[config.mk]
export PLATFORM = asap7
export DESIGN_NAME = sync_pulse_arbiter
export DESIGN_NICKNAME = d
export VERILOG_FILES = /design/src/rtl/sync_pulse_arbiter.sv
export SDC_FILE = /design/constraint.sdc
export NUM_CORES = 1
export LEC_CHECK = 0
export BUFFER_PORTS_ARGS = -buffer_cell BUFx2_ASAP7_75t_R
export CAP_MARGIN = 20
export CELL_PAD_IN_SITES_DETAIL_PLACEMENT = 0
export CELL_PAD_IN_SITES_GLOBAL_PLACEMENT = 2
export CORE_ASPECT_RATIO = 1.5
export CORE_MARGIN = 1.5
export CORE_UTILIZATION = 26
export CORNER = WC
export DETAILED_ROUTE_END_ITERATION = 7
export GPL_TIMING_DRIVEN = 1
export PLACE_DENSITY_LB_ADDON = 0.1
export RECOVER_POWER = 100
export SLEW_MARGIN = 25
export SYNTH_ARGS = -nofsm -noshare
export SYNTH_HDL_FRONTEND = slang
export SYNTH_SLANG_ARGS = --single-unit
[constraint.sdc]
# times in ps, capacitances in fF
create_clock -name clka -period 435 [get_ports clka]
set_input_delay 21.75 -clock clka [delete_from_list [all_inputs] [get_ports clka]]
set_output_delay 21.75 -clock clka [all_outputs]
set_load 2 [all_outputs]
[src/rtl/sync_pulse_arbiter.sv]
// rtl/sync_pulse_arbiter.sv - round-robin launcher sharing one pulse synchronizer
//
// Purpose: captures single-cycle request pulses from N_REQ requesters into
// sticky pending bits and grants them round-robin. Each grant launches one
// pulse into a shared fast-to-slow pulse synchronizer. The next pulse is not
// launched until the synchronizer acknowledges and a guard gap has passed.
//
// Ports (all in the clka domain):
//   clka           sole clock, rising edge
//   rst            synchronous reset, active-high
//   req_pulse_i    one-cycle request pulse per requester
//   sync_done_i    one-cycle acknowledge returned by the synchronizer
//   sync_pulse_o   registered launch pulse, one cycle per grant
//   sync_id_o      granted requester index, held until the next launch
//   pend_o         pending request bits
//   drop_o         sticky: request arrived while already pending
//   busy_o         high while in ISSUE, WAIT or GAP
//   timeout_err_o  sticky abort flag (constant 0 unless enabled)
//
// Optional feature macro: SYNC_ARB_TIMEOUT_EN enables the WAIT timeout, which
// aborts a launch after TIMEOUT WAIT cycles without an acknowledge.

module sync_pulse_arbiter #(
  parameter int N_REQ   = 4,
  parameter int ID_W    = 2,
  parameter int GAP_CYC = 2,
  parameter int TIMEOUT = 64
) (
  input  logic             clka,
  input  logic             rst,
  input  logic [N_REQ-1:0] req_pulse_i,
  input  logic             sync_done_i,
  output logic             sync_pulse_o,
  output logic [ID_W-1:0]  sync_id_o,
  output logic [N_REQ-1:0] pend_o,
  output logic [N_REQ-1:0] drop_o,
  output logic             busy_o,
  output logic             timeout_err_o
);

  if (N_REQ < 2 || N_REQ > 16 || (2 ** ID_W) < N_REQ ||
      GAP_CYC < 1 || GAP_CYC > 15 || TIMEOUT < 8 || TIMEOUT > 1023) begin : g_bad_params
    $error("sync_pulse_arbiter: illegal parameter combination");
  end

  typedef enum logic [1:0] {S_IDLE, S_ISSUE, S_WAIT, S_GAP} state_t;

  // The gap counter counts down to 0, so GAP lasts exactly GAP_CYC cycles.
  localparam logic [3:0]      GAP_LOAD = 4'(GAP_CYC - 1);
  localparam logic [ID_W-1:0] LAST_ID  = ID_W'(N_REQ - 1);

  state_t           state_q, state_d;
  logic [N_REQ-1:0] pend_q, drop_q, clr_mask;
  logic [ID_W-1:0]  ptr_q, id_q, win_id, hi_id, lo_id;
  logic             hi_found, grant, wait_expired, pulse_q;
  logic [3:0]       gap_q;

  // Round-robin search: the lowest pending index at or above the pointer wins;
  // if none, wrap around to the lowest pending index overall.
  always_comb begin
    hi_found = 1'b0;
    hi_id    = '0;
    lo_id    = '0;
    for (int i = N_REQ - 1; i >= 0; i--) begin
      if (pend_q[i]) begin
        lo_id = ID_W'(i);
        if (i >= int'(ptr_q)) begin
          hi_found = 1'b1;
          hi_id    = ID_W'(i);
        end
      end
    end
    win_id = hi_found ? hi_id : lo_id;
  end

  assign grant    = (state_q == S_IDLE) && (|pend_q);
  assign clr_mask = grant ? (N_REQ'(1) << win_id) : '0;

  // State register
  always_ff @(posedge clka) begin
    if (rst) begin
      state_q <= S_IDLE;
    end else begin
      state_q <= state_d;
    end
  end

  // Next-state logic
  always_comb begin
    state_d = state_q;
    case (state_q)
      S_IDLE:  if (|pend_q) state_d = S_ISSUE;
      S_ISSUE: state_d = S_WAIT;
      S_WAIT:  if (sync_done_i || wait_expired) state_d = S_GAP;
      S_GAP:   if (gap_q == 4'd0) state_d = S_IDLE;
      default: state_d = S_IDLE;
    endcase
  end

  // Output logic
  always_comb begin
    busy_o = (state_q != S_IDLE);
  end

  always_ff @(posedge clka) begin
    if (rst) begin
      pend_q  <= '0;
      drop_q  <= '0;
      ptr_q   <= '0;
      id_q    <= '0;
      pulse_q <= 1'b0;
      gap_q   <= '0;
    end else begin
      // A grant-edge pulse re-arms the bit instead of counting as a drop.
      pend_q  <= (pend_q & ~clr_mask) | req_pulse_i;
      drop_q  <= drop_q | (req_pulse_i & pend_q & ~clr_mask);
      pulse_q <= (state_d == S_ISSUE);
      if (grant) begin
        id_q  <= win_id;
        ptr_q <= (win_id == LAST_ID) ? '0 : win_id + ID_W'(1);
      end
      if (state_q == S_WAIT && state_d == S_GAP) begin
        gap_q <= GAP_LOAD;
      end else if (state_q == S_GAP && gap_q != 4'd0) begin
        gap_q <= gap_q - 4'd1;
      end
    end
  end

`ifdef SYNC_ARB_TIMEOUT_EN
  logic [9:0] wait_q;
  logic       timeout_q;

  // wait_q counts WAIT cycles already completed; expiry fires on the edge
  // that ends the TIMEOUT-th WAIT cycle. An acknowledge on that edge wins.
  assign wait_expired = (wait_q == 10'(TIMEOUT - 1));

  always_ff @(posedge clka) begin
    if (rst) begin
      wait_q    <= '0;
      timeout_q <= 1'b0;
    end else begin
      wait_q <= (state_q == S_WAIT) ? wait_q + 10'd1 : '0;
      if (state_q == S_WAIT && !sync_done_i && wait_expired) begin
        timeout_q <= 1'b1;
      end
    end
  end

  assign timeout_err_o = timeout_q;
`else
  assign wait_expired  = 1'b0;
  assign timeout_err_o = 1'b0;
`endif

  assign sync_pulse_o = pulse_q;
  assign sync_id_o    = id_q;
  assign pend_o       = pend_q;
  assign drop_o       = drop_q;

endmodule

Yosys cells after proc, flatten, opt, wreduce, memory -nomap -nowiden
Cells that the tools add are included.
- $add $sub $neg: 2
- multiply operators: 0
- divide/modulo/power cells: 0
- order comparisons: 3
- equal/unequal tests: 6
- shift-type cells: 1
- muxes and demuxes: 26
- bitwise operators: 6
- reductions and logical operators: 10
- operators by type and width (kind ; count):
    $mux 2 ; 15
    $and 4x4->4 ; 3
    $mux 1 ; 9
    $eq 2x2->1 const B ; 4
    $or 4x4->4 ; 2
    $pmux 2 s4 ; 1
    $eq 2x1->1 const B ; 2
    $ge 1x2->1 const A ; 2
    $logic_not 4->1 ; 1
    $mux 4 ; 1
    $not 4->4 ; 1
    $reduce_bool 2->1 ; 2
    $reduce_bool 4->1 ; 1
    $reduce_or 4->1 ; 1
    $shl 1x2->4 const A ; 1
    $sub 4x1->4 const B ; 1
    $logic_and 1x1->1 ; 3
    $add 2x1->2 const B ; 1
    $ge 2x2->1 const A ; 1
    $logic_not 2->1 ; 1
    $reduce_or 2->1 ; 1
- register bits: 19
- latch bits: 0
- memory bits (writable): 0
- bits in read-only memories: 0
- input port bits: 7
- output and inout bits: 13
- logic and storage cells: 62
- memories: 0

Longest topological paths before layout
- word-level depth: 13
- depth in mapped cells: 7
- depth with buffers taken out: 5

Least setup slack after synthesis
OpenSTA, ideal clock, no wires.
- kind: register -> register
- start: reg pend_q[0] (netlist: pend_o[0])
- end: reg drop_q[3] (netlist: drop_o[3])
- setup time: 27.3 ps
- arrival: 347.7 ps
- data required time: 407.7 ps
- slack: 60.0 ps
- stages on the path, launching flop included: 7
- buffers on the path: 1
- clock period less this slack: 375.0 ps
- cell sequence: DFFHQNx1 -> AND4x2 -> AOI211x1 -> OA211x2 -> NAND2x1 -> AO32x1 -> BUFx3
- word-level cells in the longest chain between the ends: 7
- elaborated cells between the ends (all ways): 11
- classes of those cells: shift (1); mux (5); bitwise (3); reduce/logical (2)
- ends and longest elaborated chain (what ; line ; RTL):
    from (decl) ; 53 ; logic [N_REQ-1:0] pend_q, drop_q, clr_mask;
    from (signal assigned) ; 115 ; pend_q <= (pend_q & ~clr_mask) | req_pulse_i;
    $mux 2 / $mux 1 (equally long branches) ; 65 ; if (pend_q[i]) begin
    $mux 2 ; 73 ; win_id = hi_found ? hi_id : lo_id;
    $shl 1x2->4 ; 77 ; assign clr_mask = grant ? (N_REQ'(1) << win_id) : '0;
    $mux 4 * ; 77 ;
    $not 4->4 * ; 116 ; drop_q <= drop_q | (req_pulse_i & pend_q & ~clr_mask);
    $and 4x4->4 * ; 116 ;
    $or 4x4->4 * ; 116 ;
    to (signal assigned) ; 116 ;
    to (decl) ; 53 ;
Mark *: on every way between the ends. The rest lies on a longest branch, timed or not.
A chain may end at the register's enable or synchronous reset.

Final worst setup path
- start: reg pend_q[3] (netlist: pend_o[3])
- end: reg pend_q[1] (netlist: pend_o[1])
- word-level cells in the longest chain between the ends: 13
- elaborated cells between the ends (all ways): 25
- classes of those cells: shift (1); mux (19); bitwise (3); reduce/logical (2)
- ends and longest elaborated chain (what ; line ; RTL):
    $mux 2 / $mux 1 (equally long branches) ; 65 ;
    $mux 2 / $mux 1 (equally long branches) ; 67 ; if (i >= int'(ptr_q)) begin
    $mux 2 / $mux 1 (equally long branches) ; 65 ;
    $mux 2 / $mux 1 (equally long branches) ; 67 ;
    $mux 2 / $mux 1 (equally long branches) ; 65 ;
    $mux 2 / $mux 1 (equally long branches) ; 67 ;
    $mux 2 / $mux 1 (equally long branches) ; 65 ;
    $mux 2 ; 73 ;
    $shl 1x2->4 ; 77 ;
    $mux 4 * ; 77 ;
    $not 4->4 * ; 115 ;
    $and 4x4->4 * ; 115 ;
    $or 4x4->4 * ; 115 ;
Marks and branches as above.

==> results.toml <==
[layout]
final_util_pct = 33.7
antenna_cells = 0
most-common-layout-cells = "28 x BUFx2, 21 x INVx1, 19 x DFFHQNx1"
ff_latch_area_um2 = 5.54
final_common_cell = "BUFx2"
areaGrowthSynthToFinish_pct = 23.7
fin_area_um2 = 17.4
fin_cells = 197
nFillCells = 281
drive_gt1_share_pct = 37.6
final_nets = 141
multiInputGateArea_um2 = 6.82

[detailed_routing]
wl_per_cell_um = 1.47
drtIter0Drc = 3
num_vias = 986
post_drt_via_cell_ratio = 5.01
final_antenna_net_count = 0
drcViolationCount = 0
wl_m4_um = 15
firstDrtPassIters = 2
m2Wirelength_um = 108
highest_layer = "M5"
wl_m3_um = 156
wl_um = 289

[global_routing]
grt_max_degree = 16
grt_first_pass_wirelength_um = 457
track_usage_pct = 3.36
grt_overflow = 0
grt_pass1_vias = 983

[logic_synthesis]
synth-compound-area-share_pct = 30.0
synthFlopType = "DFFHQNx1"
synth_fp_nets = 120
syn_area_per_cell_um2 = 0.125
synth_comb_area_leader = "compound AO/OA/AOI/OAI gates"
ys_warn_count = 1
synthArstFlopShare_pct = 0
synth-seq-cells = 19
synth_xor_area_share_pct = 0
synthAdderAreaFrac_pct = 0
yosysTopAreaCellShare_pct = 39.3
ys_top_cells_by_area = "DFFHQNx1 39%, INVx1 6.5%, OA21x2 5.8%, AO21x1 4.3%, NAND2x1 3.7%"
synth.largest_area_cell = "DFFHQNx1"
yosysSeqAreaShare_pct = 39.3
synth_simple_gate_area_share_pct = 18.5
yosys.cell_types.count = 28
syn_area_um2 = 14.1
postSynthCellCount = 113

[place]
placed_cell_area_um2 = 16.5
pre_cts_ws_ps = 61.5
gp_congestion = 0.490
io_buffers = 18
placedCellCount = 186
hpwlAfterDp_um = 225

[pwr]
power_leakage_nw = 183
ir_worst_vdd_uv = 935
power_per_cell_area_mw_per_mm2 = 6590

[cts]
clk_path_buf_depth = 2
cts_tree = "built"
numCtsBuffers = 3
clockRootBuffer = "BUFx2"
clk_latency_ps = 71
ctsResizeCount = 0
clkSinkCount = 19
clk_pin_slew_ps = 58
htreeDepth = 1

[die]
start_util_pct = 27.2
die_w_um = 9.01
dieArea_um2 = 108
die_height_um = 12.0
row_count = 32
boundaryPins = 20
design.core.area_um2 = 51.8

[outcome]
status = "finished, final reports clean"

[timing]
rsz0062_at_grt = "false"
finalCritPeriodShare_pct = 93.6
period_minus_slack_ps = 407
hold_violations = 0
setup_viol = 0
maxSlewViolCount = 0
worst_pin_slew_ps = 151
clock.fmax_ghz = 2.46
slew-limit-headroom_pct = 52.7
skew_ps = 8.44
fin_setup_tns_ps = 0
setup_ws_ps = 27.9

[worst_setup_path]
crit_type = "reg2reg"
start_kind = "register"
cp_data_required_time_ps = 489
critPathCaptureType = "register"
crit_path_max_fanout = 7
cp.arrival_ps = 461

[worst_hold_path]
hold_class = "in2reg"

[run]
drv_cap = 0
==> Yosys cell counts, types with 3 or more instances <==
library cell / n
DFFHQNx1: 19
AOI21x1: 4
OA21x2: 8
AO21x1: 7
INVx1: 21
NAND2x1: 6
NOR2x1: 5
AND2x2: 5
OA211x2: 4
AND3x1: 5
AO22x1: 3
BUFx2: 6
==> critical path: stages, from the launching register on <==
cell,delay [ps]
DFFHQNx1,122
AND4x1,73
AOI211x1,24
OA211x2,75
AO21x1,48
AOI21x1,20
BUFx2,31
==> kinds of logic (layout without fill, tap and decap cells) <==
| group | after synthesis | in the layout |
|---|---|---|
| compound gates | 35 | 35 |
| buf+inv | 30 | 50 |
| simple gates | 28 | 28 |
| flops | 19 | 19 |
| other cells | 1 | 1 |
==> repair_timing <==
action | 4_1_cts | 5_1_grt
hold buffers | 7 | 0
setup buffers | 0 | 0
hold endpoints to repair | 9 | 0
==> metal layers <==
layer  global-route usage (%)  vias up
M2                       6.37      533
M5                       1.43        0
M7                          0        -
M1                          -      411
M4                       1.05       12
M6                          0        0
M3                       7.34       30
==> state kept, by name (all words and copies together), names as in the netlist <==
name          count
drop_o            4
gap_q             4
pend_o            4
ptr_q             2
state_q           2
sync_id_o         2
sync_pulse_o      1
==> final timing paths <==
check        startpoint        end  slack (ps)  cells after the start
max           pend_o[3]  pend_o[1]          28                      6
min                 rst  drop_o[1]           3                      3
max reg2reg   pend_o[3]  pend_o[1]          28                      6
min reg2reg   drop_o[1]  drop_o[1]          77                      1
==> final cells by class <==
class / instances / area share (%)
clock buffer: 4 / 2.42
inverter: 21 / 5.27
multi-input combinational: 63 / 39.1
sequential: 19 / 31.8
tap: 64 / 10.7
tie: 1 / 0.251
timing repair buffer: 25 / 10.5
==> power by group <==
group          leakage, nW  switching, mW  internal (mW)
clock                 7.07         0.0134         0.0131
sequential            52.7        0.00519         0.0479
combinational          123         0.0178         0.0174
==> per-stage QoR <==
stage	hold WS [ps]	power, mW
2_1_floorplan	29.3	0.0839
3_3_place_gp	61.2	0.0900
5_1_grt	1.92	0.119
6_report	3.21	0.115
4_1_cts	3.40	0.116
3_5_place_dp	61.6	0.0896
(Power assumes the default switching activity.)
